--- src/rtl/core_regfile_mp.sv ---
// Purpose : CPU core register file: GP registers, PC, constants, latched bus input.
// Latency : reads are combinational (0 cycles); writes/PC/BUS update on the next rising edge.
// Backpressure: BUS uses a bus_valid/bus_consume handshake; stall flags a read of an empty BUS.
//
// Ports:
//   clk, rst               clock; synchronous active-high reset
//   addr_a/data_a          read port A (combinational)
//   addr_b/data_b          read port B (combinational)
//   addr_w/data_w/we       write port, applied at the rising edge
//   pc_inc/pc_branch       PC advance by 1 / by signed pc_offset
//   pc_default             PC value loaded during reset
//   pc_out                 current PC
//   bus_datain/bus_fromin  bus capture into the BUS register
//   bus_consume            consumer accepts the BUS value this cycle
//   bus_valid/stall        BUS occupancy; read-of-empty-BUS indication
//   mon_out                debug view of gp[MON_IDX]
module core_regfile_mp #(
  parameter int DATA_W  = 16,
  parameter int NUM_GP  = 11,
  parameter int ADDR_W  = $clog2(NUM_GP + 5),
  parameter int BYPASS  = 1,
  parameter int MON_IDX = 7
) (
  input  logic              clk,
  input  logic              rst,
  input  logic [ADDR_W-1:0] addr_a,
  input  logic [ADDR_W-1:0] addr_b,
  output logic [DATA_W-1:0] data_a,
  output logic [DATA_W-1:0] data_b,
  input  logic [ADDR_W-1:0] addr_w,
  input  logic [DATA_W-1:0] data_w,
  input  logic              we,
  input  logic              pc_inc,
  input  logic              pc_branch,
  input  logic [DATA_W-1:0] pc_offset,
  input  logic [DATA_W-1:0] pc_default,
  output logic [DATA_W-1:0] pc_out,
  input  logic [DATA_W-1:0] bus_datain,
  input  logic              bus_fromin,
  input  logic              bus_consume,
  output logic              bus_valid,
  output logic              stall,
  output logic [DATA_W-1:0] mon_out
);

  // Address map. Everything above the GP range is a fixed slot.
  localparam logic [ADDR_W-1:0] A_PC   = ADDR_W'(NUM_GP);
  localparam logic [ADDR_W-1:0] A_ZERO = ADDR_W'(NUM_GP + 1);
  localparam logic [ADDR_W-1:0] A_ONE  = ADDR_W'(NUM_GP + 2);
  localparam logic [ADDR_W-1:0] A_ONES = ADDR_W'(NUM_GP + 3);
  localparam logic [ADDR_W-1:0] A_BUS  = ADDR_W'(NUM_GP + 4);

  logic [DATA_W-1:0] gp [NUM_GP];
  logic [DATA_W-1:0] pc;
  logic [DATA_W-1:0] bus_reg;
  logic              bus_vld;

  logic wr_gp;
  logic wr_pc;

  assign wr_gp = we && (addr_w < A_PC);
  assign wr_pc = we && (addr_w == A_PC);

  // ------------------------------------------------------------------
  // General-purpose registers
  // ------------------------------------------------------------------
  always_ff @(posedge clk) begin
    if (rst) begin
      for (int i = 0; i < NUM_GP; i++) begin
        gp[i] <= '0;
      end
    end else if (wr_gp) begin
      gp[addr_w] <= data_w;
    end
  end

  // ------------------------------------------------------------------
  // Program counter. An explicit write beats branch, branch beats
  // increment; arithmetic wraps at DATA_W bits.
  // ------------------------------------------------------------------
  always_ff @(posedge clk) begin
    if (rst) begin
      pc <= pc_default;
    end else if (wr_pc) begin
      pc <= data_w;
    end else if (pc_branch) begin
      pc <= pc + pc_offset;
    end else if (pc_inc) begin
      pc <= pc + DATA_W'(1);
    end
  end

  // ------------------------------------------------------------------
  // BUS input register. A capture always wins over a consume, so a
  // simultaneous capture/consume leaves fresh data valid.
  // ------------------------------------------------------------------
  always_ff @(posedge clk) begin
    if (rst) begin
      bus_reg <= '0;
      bus_vld <= 1'b0;
    end else if (bus_fromin) begin
      bus_reg <= bus_datain;
      bus_vld <= 1'b1;
    end else if (bus_consume) begin
      bus_vld <= 1'b0;
    end
  end

  // ------------------------------------------------------------------
  // Read ports. Both ports share one decoder body instantiated twice.
  // Only GP and PC slots are forwardable; constants and BUS always read
  // their own value. PC arithmetic updates are never forwarded.
  // ------------------------------------------------------------------
  logic [ADDR_W-1:0] rd_addr [2];
  logic [DATA_W-1:0] rd_data [2];

  assign rd_addr[0] = addr_a;
  assign rd_addr[1] = addr_b;

  for (genvar p = 0; p < 2; p++) begin : g_rd
    logic fwd;

    assign fwd = (BYPASS != 0) && we && (rd_addr[p] == addr_w) && (rd_addr[p] <= A_PC);

    always_comb begin
      rd_data[p] = '0;
      if (fwd) begin
        rd_data[p] = data_w;
      end else if (rd_addr[p] < A_PC) begin
        rd_data[p] = gp[rd_addr[p]];
      end else if (rd_addr[p] == A_PC) begin
        rd_data[p] = pc;
      end else if (rd_addr[p] == A_ZERO) begin
        rd_data[p] = '0;
      end else if (rd_addr[p] == A_ONE) begin
        rd_data[p] = DATA_W'(1);
      end else if (rd_addr[p] == A_ONES) begin
        rd_data[p] = '1;
      end else if (rd_addr[p] == A_BUS) begin
        // Stale contents are returned while empty; stall tells the reader.
        rd_data[p] = bus_reg;
      end
    end
  end

  assign data_a    = rd_data[0];
  assign data_b    = rd_data[1];
  assign pc_out    = pc;
  assign bus_valid = bus_vld;
  assign stall     = ((addr_a == A_BUS) || (addr_b == A_BUS)) && !bus_vld;
  assign mon_out   = gp[MON_IDX];

endmodule

--- config.mk ---
export PLATFORM = asap7
export DESIGN_NAME = core_regfile_mp
export DESIGN_NICKNAME = d
export VERILOG_FILES = /design/src/rtl/core_regfile_mp.sv
export SDC_FILE = /design/constraint.sdc
export NUM_CORES = 1
export LEC_CHECK = 0
export ABC_AREA = 1
export BUFFER_PORTS_ARGS = -buffer_cell BUFx4_ASAP7_75t_R
export CORE_MARGIN = 1
export CORE_UTILIZATION = 40
export CORNER = TC
export DETAILED_ROUTE_END_ITERATION = 8
export PLACE_DENSITY = 0.64
export RECOVER_POWER = 100
export REMOVE_ABC_BUFFERS = 1
export SLEW_MARGIN = 15
export SYNTH_ARGS = -nofsm -noshare
export SYNTH_HDL_FRONTEND = slang
export SYNTH_SLANG_ARGS = --single-unit
--- constraint.sdc ---
# times in ps, capacitances in fF
create_clock -name clk -period 328 [get_ports clk]
set_input_delay 0 -clock clk [delete_from_list [all_inputs] [get_ports clk]]
set_output_delay 0 -clock clk [all_outputs]
set_load 2 [all_outputs]
Word-level counts from Yosys, hierarchy flattened
Memory sizes are Yosys's and may differ from the RTL's.
Cells that the tools add are included.
Word-level totals
  register bits after elaboration: 33
  latch bits: 0
  bits in writable memories: 176
  bits in read-only memories: 0
  input port bits: 83
  output and inout bits: 66
  logic and storage cells: 64
  memories kept: 1
Memories
  gp: depth 11, bits a word 16, read ports 3, clocked after memory_dff 0, write ports 11, line 53  | logic [DATA_W-1:0] gp [NUM_GP];
Cells by class
  add/subtract/negate cells: 2
  $mul: 0
  div/mod/pow operators: 0
  $lt $le $gt $ge: 5
  eq/ne operators: 13
  shift operators: 0
  multiplexer cells: 28
  bitwise logic cells: 0
  reduce and logical (&&, ||, !) cells: 12
Operators by type and width (count)
  2-to-1 mux 16 bit: 19
  equality test 4 bit, second input constant: 11
  adder 16 x 1 -> 16 bit, second input constant: 1
  adder 16 bit: 1
  OR reduction 16 bit: 1
  < comparator 4 bit, second input constant: 3
  equality test 4 bit: 2
  <= comparator 4 bit, second input constant: 2
  2-to-1 mux 1 bit: 8
  logical AND 1 bit: 7
  2-to-1 mux 4 bit: 1
  nonzero test 4 bit: 1
  nonzero test 2 bit: 1
  zero test 1 bit: 1
  logical OR 1 bit: 1

Logic depth before layout (Yosys ltp)
Gate-level depths: netlist (run 1).
  depth in word-level cells: 8
  gate-level depth with buffers: 12
  depth with buffers taken out: 12

Worst setup path after synthesis (run 1)
OpenSTA, ideal clock, no wires.
  kind: register to register
  start: register pc[3] (netlist: pc_out[3])
  end: register pc[7] (netlist: pc_out[7])
  library setup time: 21.0 ps
  arrival time: 286.4 ps
  required time: 307.0 ps
  slack: 20.5 ps
  stages on the path, launching flop included: 12
  path buffers: 0
  period minus slack after synthesis: 307.5 ps
  path through: DFFHQNx1 > INVx1 > AOI21x1 > NOR2x1 > NAND2x1 > NOR2x1 > INVx1 > OAI21x1 > XNOR2x2 > NAND2x1 > AOI21x1 > OAI21x1
Between the ends
  cells in the longest elaborated chain, start to end: 5
RTL lines
  start: declaration: line 54  | logic [DATA_W-1:0] pc;
  start signal: assignment: line 83  | pc <= pc_default;
  start signal: assignment: line 85  | pc <= data_w;
  start signal: assignment: line 87  | pc <= pc + pc_offset;
  adder 16 x 1 -> 16 bit: line 89  | pc <= pc + DATA_W'(1);
  2-to-1 mux 16 bit: line 88  | end else if (pc_inc) begin
  2-to-1 mux 16 bit *: line 86  | end else if (pc_branch) begin
  2-to-1 mux 16 bit *: line 84  | end else if (wr_pc) begin
  2-to-1 mux 16 bit *: line 82  | if (rst) begin
Mark *: on every way between the ends. The rest lies on a longest branch, timed or not. The select of a mux whose other input is x is not followed.
A chain may end at the register's enable or synchronous reset.

Final worst setup path (run 1)
Ends and elaborated chain as after synthesis.

==> summary.txt, run 1 <==
Global route
  • First-pass GRT wire length: 9.64 mm
  • Number of global-route vias before repair: 16000
  • GRT overflow: 0
  • Total GRT Usage: 13.3%
  • Largest net degree at the start of global routing: 80

Pwr
  • Leakage: 0.208 uW
  • Design Power: 2110 uW
  • Pwr Density: roughly 9000 nW/um^2
  • Peak VDD IR: 3760 uV

Clock network
  • CTS tree: built
  • Longest Clk Path Bufs: 3
  • Skew-Pair Late Insertion Delay: ~85 ps
  • Clk pin slew, worst setup/hold paths: ~17 ps
  • CTS root buf: BUFx8
  • # clock sinks: 209
  • Setup repair bufs after CTS: 0
  • Post-CTS sizing: 0
  • Htree depth: 1
  • Total CTS buffers: 14

Run status
  • Outcome: complete, no violations

Drt
  • Initial DRC count: between 300 and 400
  • Via count: 18200
  • DRT Wirelength: 6.74 mm
  • DRT antenna net count: 0
  • WL/cell: 3.17 microns
  • TritonRoute pass-1 iters: 4
  • Vias per cell: 8.55
  • Drc violations: 0

STA
  • Worst-Margin Slew: 241 ps
  • Min Tclk post-route: 316 ps
  • Maximum clock rate: between 3 and 4 GHz
  • Slew HR: 24.8%
  • Final number of hold-violating endpoints: 0
  • Unrepaired setup endpoints after global routing: true
  • Max Clock Skew: 8.06 ps
  • Max Slew Vio Count: 0
  • Final period util: about 96%
  • Setup violators final: 0
  • Hold Worst Slack: 3.61 ps

Placed design
  • Hpwl dp: 4.51 mm
  • Placer's final routability congestion estimate: 0.614
  • Port bufs: 148

Critical path
  • Reg-to-reg critical path endpoint: pc_out[7]
  • CP required: 403 ps
  • CP peak stage delay: 63 ps
  • Crit-path slowest cell: DFFHQNx1
  • CP bufs+invs: 3
  • CP endpoint kind: register
  • Worst R2R Setup Slack: 12 ps
  • Crit path launch: pc_out[3]
  • Delay-heaviest family, CP: compound AO/OA/AOI/OAI gates
  • Worst R2R Start: pc_out[3]
  • CP endpoint: pc_out[7]
  • Crit start category: register
  • CP cell instances: INVx1 > AOI21x1 > NOR2x1 > NAND2x1 > NOR2x1 > INVx1 > OAI21x1 > XNOR2x2 > NAND2x1 > AOI21x1 > OAI21x1 > BUFx2
  • Worst r2r path cells: 12
  • Levels on crit path: 12
  • Arr. time, crit path: 391 ps
  • CP max FO: 4
  • Crit path kind: reg -> reg

Synthesis
  • Async SR Flop Fraction: 0%
  • Synth cell types: 38
  • Mapped Area: 202 sq um
  • Yosys reg bits: 209
  • Syn Inst Count: 1721
  • Sequential-to-total area share from yosys stat: 30.2%
  • Ys Warns: 3
  • Synthesized area per cell: 0.117 sq um
  • Top FF cell, synth: DFFHQNx1

Final layout
  • Final core utilization: 47.0%
  • Share of cells above drive strength 1: approximately a third
  • Max FFs per register: 176
  • Total Nets Final: 2041
  • N_diodes: 0
  • Area growth from synthesis to layout: 15.5%

Floorplan
  • # rows: between 80 and 90
  • I/O Pins: 149
  • Total die area: 598 sq um
  • Core area: 496 sq um
  • Die width: roughly 24 microns
  • Die Y: around 24 microns
  • Starting Density: 40.7%

Hold path
  • Path category of the worst min-delay check: in -> reg
  • Hold depth: 4

Flow run
  • Max_cap viols: 0
[worst register-to-register path, delay by kind of cell, from the launching register on]
family	cells	stage delay [ps]
simple gates	4	67
compound gates	4	80
xor+xnor	1	43
flops	1	63
buf+inv	3	53
[layer usage]
metal / track usage (%) / up-vias / routed length [microns] / part of all wire [%]
M2: 29.6 / 9837 / 2230 / 33
M6: 0 / 0 / 1 / 0.015
M4: 5.34 / 144 / 1140 / 17
M3: 27.4 / 1697 / 3220 / 48
M5: 1.99 / 2 / 147 / 2.2
M1: - / 6528 / - / -
M7: 0 / - / 0 / 0
[timing repair]
item                                    CTS  global route
endpoints found under the hold margin   209             0
endpoints found under the setup margin    0             3
hold buffers                            163             0
[worst min-delay path by stage]
stage,startpoint,end,slack (ps)
2_1_floorplan,rst,pc_out[7],5
3_3_place_gp,pc_default[0],pc_out[0],33
3_5_place_dp,pc_default[0],pc_out[0],34
4_1_cts,bus_consume,bus_valid,0.6
5_1_grt,bus_datain[4],bus_reg[4],3
6_report,data_w[7],gp[7][7],4
[cells in the final DEF (no fill, tap or decap), types with 3 or more instances in the layout]
master    instances
INVx1           256
DFFHQNx1        209
BUFx2           172
AO21x1          169
BUFx4           148
NAND2x1         134
AO32x1          134
OA21x2          114
NOR2x1           90
AOI22x1          63
AOI21x1          62
OA211x2          60
OAI21x1          53
BUFx3            48
OAI22x1          42
OR3x1            37
AO22x1           32
AND2x2           30
AND3x1           28
XOR2x2           15
BUFx16f          12
BUFx6f            9
XNOR2x2           8
AND5x1            7
INVx3             4
NAND3x1           4
OR2x2             3
BUFx8             3
[power breakdown]
part	internal (uW)	switching (uW)	leakage (uW)
combinational	287	361	0.153
clock	347	285	0.00857
sequential	792	33.6	0.0461
total	1430	680	0.208
[cells by family after synthesis]
| kind of cell | Yosys count | share of synthesized area [%] |
|---|---|---|
| AOI/OAI and AO/OA | 735 | 41.1 |
| xor gates and xnor gates | 23 | 1.83 |
| buffers and inverters | 416 | 11.7 |
| adders and majority gates | 1 | 0.101 |
| DFF | 209 | 30.2 |
| and+or+nand+nor | 337 | 15.0 |
[stage by stage]
step	setup TNS [ps]	area, sq um	cells	setup WS (ps)
detailed placement	0	216	1942	21.2
CTS	0	233	2129	8.40
finish	0	233	2129	12.4
global placement	0	216	1942	21.2
global route	-0.564	233	2129	-0.564
floorplan	-7798	190	1565	-159
[layout make-up]
type,count,area [sq um]
clock buffers,21,5.39
multi-input cells,1096,117
inverters,260,11.5
fillers,2538,263
repair buffers,376,33.2
well taps,164,4.78
flip-flops and latches,209,60.9
clock inverters,3,0.248
[Yosys cell counts (42+ instances only)]
library cell,number,area share [%]
AO21x1,168,7.3
AO32x1,134,7.7
AOI21x1,62,3.6
AOI22x1,63,4.6
BUFx2,146,5.3
DFFHQNx1,209,30
INVx1,257,5.6
NAND2x1,132,5.7
NOR2x1,89,3.9
OA211x2,60,3.5
OA21x2,114,5.8
OAI21x1,53,3.1
OAI22x1,42,3.0
Power figures use the tool's default switching activity.
==> run 2, diff against run 1 <==
--- a/config.mk
+++ b/config.mk
@@ -8,10 +8,10 @@
 export ABC_AREA = 1
 export BUFFER_PORTS_ARGS = -buffer_cell BUFx4_ASAP7_75t_R
 export CORE_MARGIN = 1
-export CORE_UTILIZATION = 40
+export CORE_UTILIZATION = 60
 export CORNER = TC
 export DETAILED_ROUTE_END_ITERATION = 8
-export PLACE_DENSITY = 0.64
+export PLACE_DENSITY = 0.87
 export RECOVER_POWER = 100
 export REMOVE_ABC_BUFFERS = 1
 export SLEW_MARGIN = 15
==> run 2 against run 1 <==
Against the previous run:
- the flow now finishes with violations (setup timing)
- sequential power about the same
- non-clock buffer count up 69
- first-iteration DRC count up 69%
- global-route usage up 5.2 points
- hold slack worse by 1.2 ps
- highest routed layer is now M7
- clock skew down 0.11 ps
- wire length down 1.6%
==> summary.txt, run 2 (synthesis results as in run 1) <==
Floorplan
  • Die width: 20.3 microns (was 24.5 microns)
  • Core area: 331 sq um (was 496 sq um)
  • I/O Pins: 149 (unchanged)
  • Total die area: 414 sq um (was 598 sq um)
  • Starting Density: 60.9% (was 40.7%)
  • # rows: 67 (was 82)
  • Die Y: 20.3 microns (was 24.5 microns)

Clock network
  • Total CTS buffers: 26 (was 14)
  • Htree depth: 1 (unchanged)
  • CTS tree: built (unchanged)
  • CTS root buf: BUFx4 (was BUFx8)
  • Longest Clk Path Bufs: 3 (unchanged)
  • Skew-Pair Late Insertion Delay: 101 ps (was 85 ps)
  • # clock sinks: 209 (unchanged)
  • Clk pin slew, worst setup/hold paths: 17 ps (about the same)

Global route
  • First-pass GRT wire length: 9.50 mm (was 9.64 mm)
  • Total GRT Usage: 18.5% (was 13.3%)
  • GRT overflow: 0 (unchanged)
  • Number of global-route vias before repair: 17000 (was 16000)
  • Largest net degree at the start of global routing: 80 (unchanged)

Critical path
  • CP bufs+invs: 2 (was 3)
  • Crit path launch: pc_out[2] (was pc_out[3])
  • CP peak stage delay: 67 ps (was 63 ps)
  • CP required: 412 ps (was 403 ps)
  • Crit-path slowest cell: DFFHQNx1 (unchanged)
  • Crit start category: register (unchanged)
  • Delay-heaviest family, CP: compound AO/OA/AOI/OAI gates (unchanged)
  • Arr. time, crit path: 414 ps (was 391 ps)
  • Worst R2R Start: pc_out[2] (was pc_out[3])
  • CP endpoint kind: register (unchanged)
  • CP max FO: 5 (was 4)
  • CP cell instances: NOR2x1 > NOR2x1 > AOI21x1 > INVx1 > OAI21x1 > XNOR2x2 > NAND2x1 > AOI21x1 > OAI21x1 > BUFx2 (was INVx1 > AOI21x1 > NOR2x1 > NAND2x1 > NOR2x1 > INVx1 > OAI21x1 > XNOR2x2 > NAND2x1 > AOI21x1 > OAI21x1 > BUFx2)
  • Worst R2R Setup Slack: -2 ps (was 12 ps)
  • Crit path kind: reg -> reg (unchanged)

Pwr
  • Peak VDD IR: 3990 uV (was 3760 uV)
  • Pwr Density: 9200 nW/um^2 (was 9030 nW/um^2)
  • Leakage: 0.215 uW (was 0.208 uW)

STA
  • Final number of hold-violating endpoints: 0 (unchanged)
  • Max Clock Skew: 7.95 ps (was 8.06 ps)
  • Final period util: 101% (was 96.2%)
  • Unrepaired setup endpoints after global routing: true (unchanged)
  • Slew HR: 43.5% (was 24.8%)
  • Hold Worst Slack: 2.45 ps (was 3.61 ps)
  • Setup WS post-layout: -1.84 ps (was 12.4 ps)
  • Max Slew Vio Count: 0 (unchanged)
  • Min Tclk post-route: 330 ps (was 316 ps)
  • Worst-Margin Slew: 181 ps (was 241 ps)
  • Setup violators final: 1 (was 0)
  • Maximum clock rate: 3.03 GHz (was 3.17 GHz)

Final layout
  • Share of cells above drive strength 1: 35.7% (was 32.4%)
  • # fillers: 1436 (was 2538)
  • Non-filler instance count after layout: 2190 (was 2129)
  • Commonest non-fill, non-tap cell in the layout: INVx1 (unchanged)
  • Total Nets Final: 2122 (was 2041)
  • Max FFs per register: 176 (unchanged)
  • Final core utilization: 72.2% (was 47.0%)
  • N_diodes: 0 (unchanged)
  • Area growth from synthesis to layout: 18.6% (was 15.5%)
  • Most frequent cells in the layout: 252 x INVx1, 238 x BUFx2, 209 x DFFHQNx1, 169 x AO21x1, 147 x BUFx4 (was 256 x INVx1, 209 x DFFHQNx1, 172 x BUFx2, 169 x AO21x1, 148 x BUFx4)

Drt
  • WL/cell: 3.03 microns (was 3.17 microns)
  • DRT Wirelength: 6.63 mm (was 6.74 mm)
  • TritonRoute pass-1 iters: 5 (was 4)
  • DRT antenna net count: 0 (unchanged)
  • Drc violations: 0 (unchanged)
  • Via count: 19300 (was 18200)
  • Vias per cell: 8.81 (was 8.55)
  • Initial DRC count: 562 (was 332)

Placed design
  • Placer's final routability congestion estimate: 0.652 (was 0.614)
  • Port bufs: 148 (unchanged)
  • Placed cells: 1902 (was 1942)
  • Hpwl dp: 4.05 mm (was 4.51 mm)

Run status
  • Violated checks: setup timing
  • Outcome: complete, but fails checks (was complete, no violations)

Hold path
  • Path category of the worst min-delay check: in -> reg (unchanged)
  • Hold path start: data_w[13] (was data_w[7])

Flow run
  • Max_cap viols: 0 (unchanged)
run 2: cell types whose count changed in the layout (fill, tap and decap cells not counted), sizes merged:
cell and delta:
INV -2, BUF +93
run 2: where the power goes:
group	total (uW)	switching, uW	internal, uW
sequential	828	36.5	792
combinational	671	374	297
clock	702	289	413
total	2200	699	1500
run 2: timing repair:
| item | CTS | global route |
|---|---|---|
| setup endpoints to repair | 0 | 13 |
| endpoints found under the hold margin | 209 | 21 |
| resized for setup | 0 | 8 |
| setup buffers | 0 | 9 |
| hold buffers | 226 | 7 |
run 2: worst min-delay path, cell delays in order:
cell    delay, ps
BUFx2          15
BUFx2          17
BUFx4          26
BUFx2          31
AO32x1         29
run 2: area by class of cell:
cell class | count | area [sq um] | area share, %
Sequential cell | 209 | 60.9 | 25.5
Inverter | 260 | 11.5 | 4.81
Tap cell | 134 | 3.91 | 1.63
Clock inverter | 1 | 0.0729 | 0.0305
Timing Repair Buffer | 445 | 38.4 | 16.1
Clock buffer | 45 | 7.19 | 3.00
Multi-Input combinational cell | 1096 | 117 | 49.0
run 2: per-layer routing:
metal | global-route usage, % | wire (microns)
M3 | 38.7 | 3220
M5 | 4.76 | 300
M7 | 0.0958 | 3
M6 | 0.260 | 23
M2 | 38.6 | 1670
M4 | 7.45 | 1420
run 2: worst paths after layout:
path	endpoint	depth (start not counted)
max	pc_out[7]	10
min	gp[7][13]	5
max reg2reg	pc_out[7]	10
min reg2reg	gp[5][7]	1
run 2: per-stage QoR:
step / setup WS [ps] / total power (uW) / cell area [sq um] / setup TNS (ps)
final: -1.84 / 2200 / 239 / -1.84
after global placement: 23.3 / 1430 / 214 / 0
after global routing: -4.19 / 2230 / 239 / -8.08
after detailed placement: 18.6 / 1430 / 214 / 0
after floorplan: -159 / 1240 / 190 / -7798
after CTS: 3.68 / 2160 / 238 / 0
==> run 3, diff against run 2 <==
--- a/config.mk
+++ b/config.mk
@@ -7,7 +7,7 @@
 export LEC_CHECK = 0
 export ABC_AREA = 1
 export BUFFER_PORTS_ARGS = -buffer_cell BUFx4_ASAP7_75t_R
-export CORE_MARGIN = 1
+export CORE_MARGIN = 1.5
 export CORE_UTILIZATION = 60
 export CORNER = TC
 export DETAILED_ROUTE_END_ITERATION = 8
==> run 3 against run 2 <==
Against the previous run:
- the flow still finishes with violations (setup timing)
- sequential share of layout area increased by 0.18 points
- cell area decreased by 0.68%
- sequential power hardly changed
- worst setup slack worse by 2.3 ps
- power shrank 3.5%
- via count down 0.11%
- register-to-register slack got worse by 2 ps
- critical path type unchanged
- highest routed layer unchanged
==> summary.txt, run 3 (synthesis results as in run 1) <==
Run status
  • Outcome: complete, but fails checks (unchanged)
  • Violated checks: setup timing (unchanged)

Floorplan
  • Die Y: 21.3 microns (was 20.3 microns)
  • Die width: 21.3 microns (was 20.3 microns)
  • Core area: 331 sq um (unchanged)
  • I/O Pins: 149 (unchanged)
  • # rows: 67 (unchanged)
  • Total die area: 455 sq um (was 414 sq um)
  • Starting Density: 60.9% (unchanged)

Placed design
  • Placer's final routability congestion estimate: 0.656 (was 0.652)
  • Port bufs: 148 (unchanged)
  • Hpwl dp: 4.19 mm (was 4.05 mm)
  • Post-place setup slack: 16.1 ps (was 18.6 ps)
  • Placement Cell Area: 215 sq um (was 214 sq um)

Critical path
  • Crit start category: register (unchanged)
  • Crit path kind: reg -> reg (unchanged)
  • CP endpoint kind: register (unchanged)
  • Worst r2r path cells: 10 (unchanged)
  • Crit path launch: pc_out[2] (unchanged)
  • CP endpoint: pc_out[7] (unchanged)
  • Reg-to-reg critical path endpoint: pc_out[7] (unchanged)
  • Arr. time, crit path: 418 ps (was 414 ps)
  • CP required: 414 ps (was 412 ps)
  • CP max FO: 5 (unchanged)
  • Worst R2R Setup Slack: -4 ps (was -2 ps)
  • Worst R2R Start: pc_out[2] (unchanged)

STA
  • Slew HR: 2.25% (was 43.5%)
  • Final period util: 101% (about the same)
  • Max Clock Skew: 7.27 ps (was 7.95 ps)
  • Setup violators final: 2 (was 1)
  • Unrepaired setup endpoints after global routing: true (unchanged)
  • Maximum clock rate: 3.01 GHz (was 3.03 GHz)
  • Max Slew Vio Count: 0 (unchanged)
  • Min Tclk post-route: 332 ps (was 330 ps)
  • Worst-Margin Slew: 313 ps (was 181 ps)
  • Final number of hold-violating endpoints: 0 (unchanged)
  • Setup WS post-layout: -4.14 ps (was -1.84 ps)

Drt
  • TritonRoute pass-1 iters: 5 (unchanged)
  • Drc violations: 0 (unchanged)
  • Initial DRC count: 582 (was 562)
  • WL/cell: 3.02 microns (was 3.03 microns)
  • Via count: 19300 (about the same)
  • Vias per cell: 8.81 (about the same)
  • DRT antenna net count: 0 (unchanged)
  • DRT Wirelength: 6.60 mm (was 6.63 mm)

Final layout
  • Final instance area: 238 sq um (was 239 sq um)
  • # fillers: 1511 (was 1436)
  • Max FFs per register: 176 (unchanged)
  • N_diodes: 0 (unchanged)
  • Commonest non-fill, non-tap cell in the layout: INVx1 (unchanged)
  • Most frequent cells in the layout: 256 x INVx1, 243 x BUFx2, 208 x DFFHQNx1, 169 x AO21x1, 148 x BUFx4 (was 252 x INVx1, 238 x BUFx2, 209 x DFFHQNx1, 169 x AO21x1, 147 x BUFx4)
  • Multi-input gate area: 117 sq um (about the same)
  • Register area: 61.0 sq um (was 60.9 sq um)
  • Area growth from synthesis to layout: 17.8% (was 18.6%)
  • Share of cells above drive strength 1: 35.4% (was 35.7%)
  • Total Nets Final: 2120 (was 2122)

Clock network
  • Total CTS buffers: 25 (was 26)
  • Skew-Pair Late Insertion Delay: 102 ps (was 101 ps)
  • Longest Clk Path Bufs: 3 (unchanged)
  • Htree depth: 1 (unchanged)
  • Clk pin slew, worst setup/hold paths: 18 ps (was 17 ps)
  • CTS root buf: BUFx4 (unchanged)
  • # clock sinks: 209 (unchanged)
  • CTS tree: built (unchanged)

Global route
  • GRT overflow: 0 (unchanged)
  • Largest net degree at the start of global routing: 88 (was 80)
  • First-pass GRT wire length: 9.66 mm (was 9.50 mm)
  • Total GRT Usage: 16.7% (was 18.5%)
  • Number of global-route vias before repair: 17000 (about the same)

Pwr
  • Pwr Density: 8940 nW/um^2 (was 9200 nW/um^2)
  • Peak VDD IR: 3210 uV (was 3990 uV)
  • Leakage: 0.212 uW (was 0.215 uW)

Flow run
  • Max_cap viols: 0 (unchanged)

Hold path
  • Path category of the worst min-delay check: in -> reg (unchanged)
## run 3: cell count changes in the layout (fill, tap and decap cells not counted), sizes merged
cell  change
BUF       -2
INV       -1
## run 3: critical path, cell delays in order (launching register included)
cell      delay (ps)
DFFHQNx1          70
INVx1             34
AOI21x1           25
AOI21x1           39
INVx1             17
OAI21x1           27
BUFx3             27
XNOR2x2           35
NAND2x1           12
AOI21x1           14
OAI21x1           15
## run 3: how the worst min path moves through the flow
stage	cells past startpoint	from	slack [ps]	endpoint
after detailed placement	3	pc_default[0]	34	pc_out[0]
after global placement	3	pc_default[0]	34	pc_out[0]
after global routing	6	we	1	pc_out[7]
final	6	we	1	pc_out[7]
after CTS	5	data_w[7]	0.04	gp[6][7]
after floorplan	2	rst	5	pc_out[7]
## run 3: area by class of cell
| cell class | count | share of cell area (%) |
|---|---|---|
| Timing Repair Buffer | 444 | 16.0 |
| Clock buffer | 44 | 2.64 |
| Sequential cell | 209 | 25.7 |
| Tap cell | 134 | 1.64 |
| Multi-Input combinational cell | 1096 | 49.3 |
| Inverter | 260 | 4.82 |
## run 3: report_power, final
part	leakage (uW)	total [uW]	internal, uW	switching (uW)
logic	0.158	667	297	370
registers	0.0462	827	792	35.0
clock network	0.00817	630	348	282
## run 3: metal layers
| layer | wire (microns) | vias up | track usage [%] |
|---|---|---|---|
| M1 | - | 6695 | - |
| M2 | 1670 | 9621 | 35.1 |
| M3 | 3130 | 2517 | 34.8 |
| M4 | 1420 | 399 | 6.43 |
| M5 | 365 | 24 | 4.95 |
| M6 | 7 | 6 | 0 |
| M7 | 5 | - | 0.0864 |
## run 3: stage by stage
step | cells | utilization, % | setup TNS, ps | power [uW] | hold WS [ps]
2_1_floorplan | 1565 | - | -7798 | 1240 | 5.12
3_3_place_gp | 1911 | 64.8 | 0 | 1430 | 33.7
3_5_place_dp | 1911 | 64.8 | 0 | 1440 | 34.3
4_1_cts | 2182 | 71.7 | 0 | 2090 | 0.0441
5_1_grt | 2187 | 71.8 | -11.6 | 2160 | 0.970
6_report | 2187 | 71.8 | -5.40 | 2120 | 1.48
## run 3: repair_timing
action / in CTS / in global routing
resized for setup: 0 / 9
endpoints found under the setup margin: 0 / 10
setup buffers: 0 / 4
hold endpoints to repair: 209 / 2
hold buffers: 227 / 1
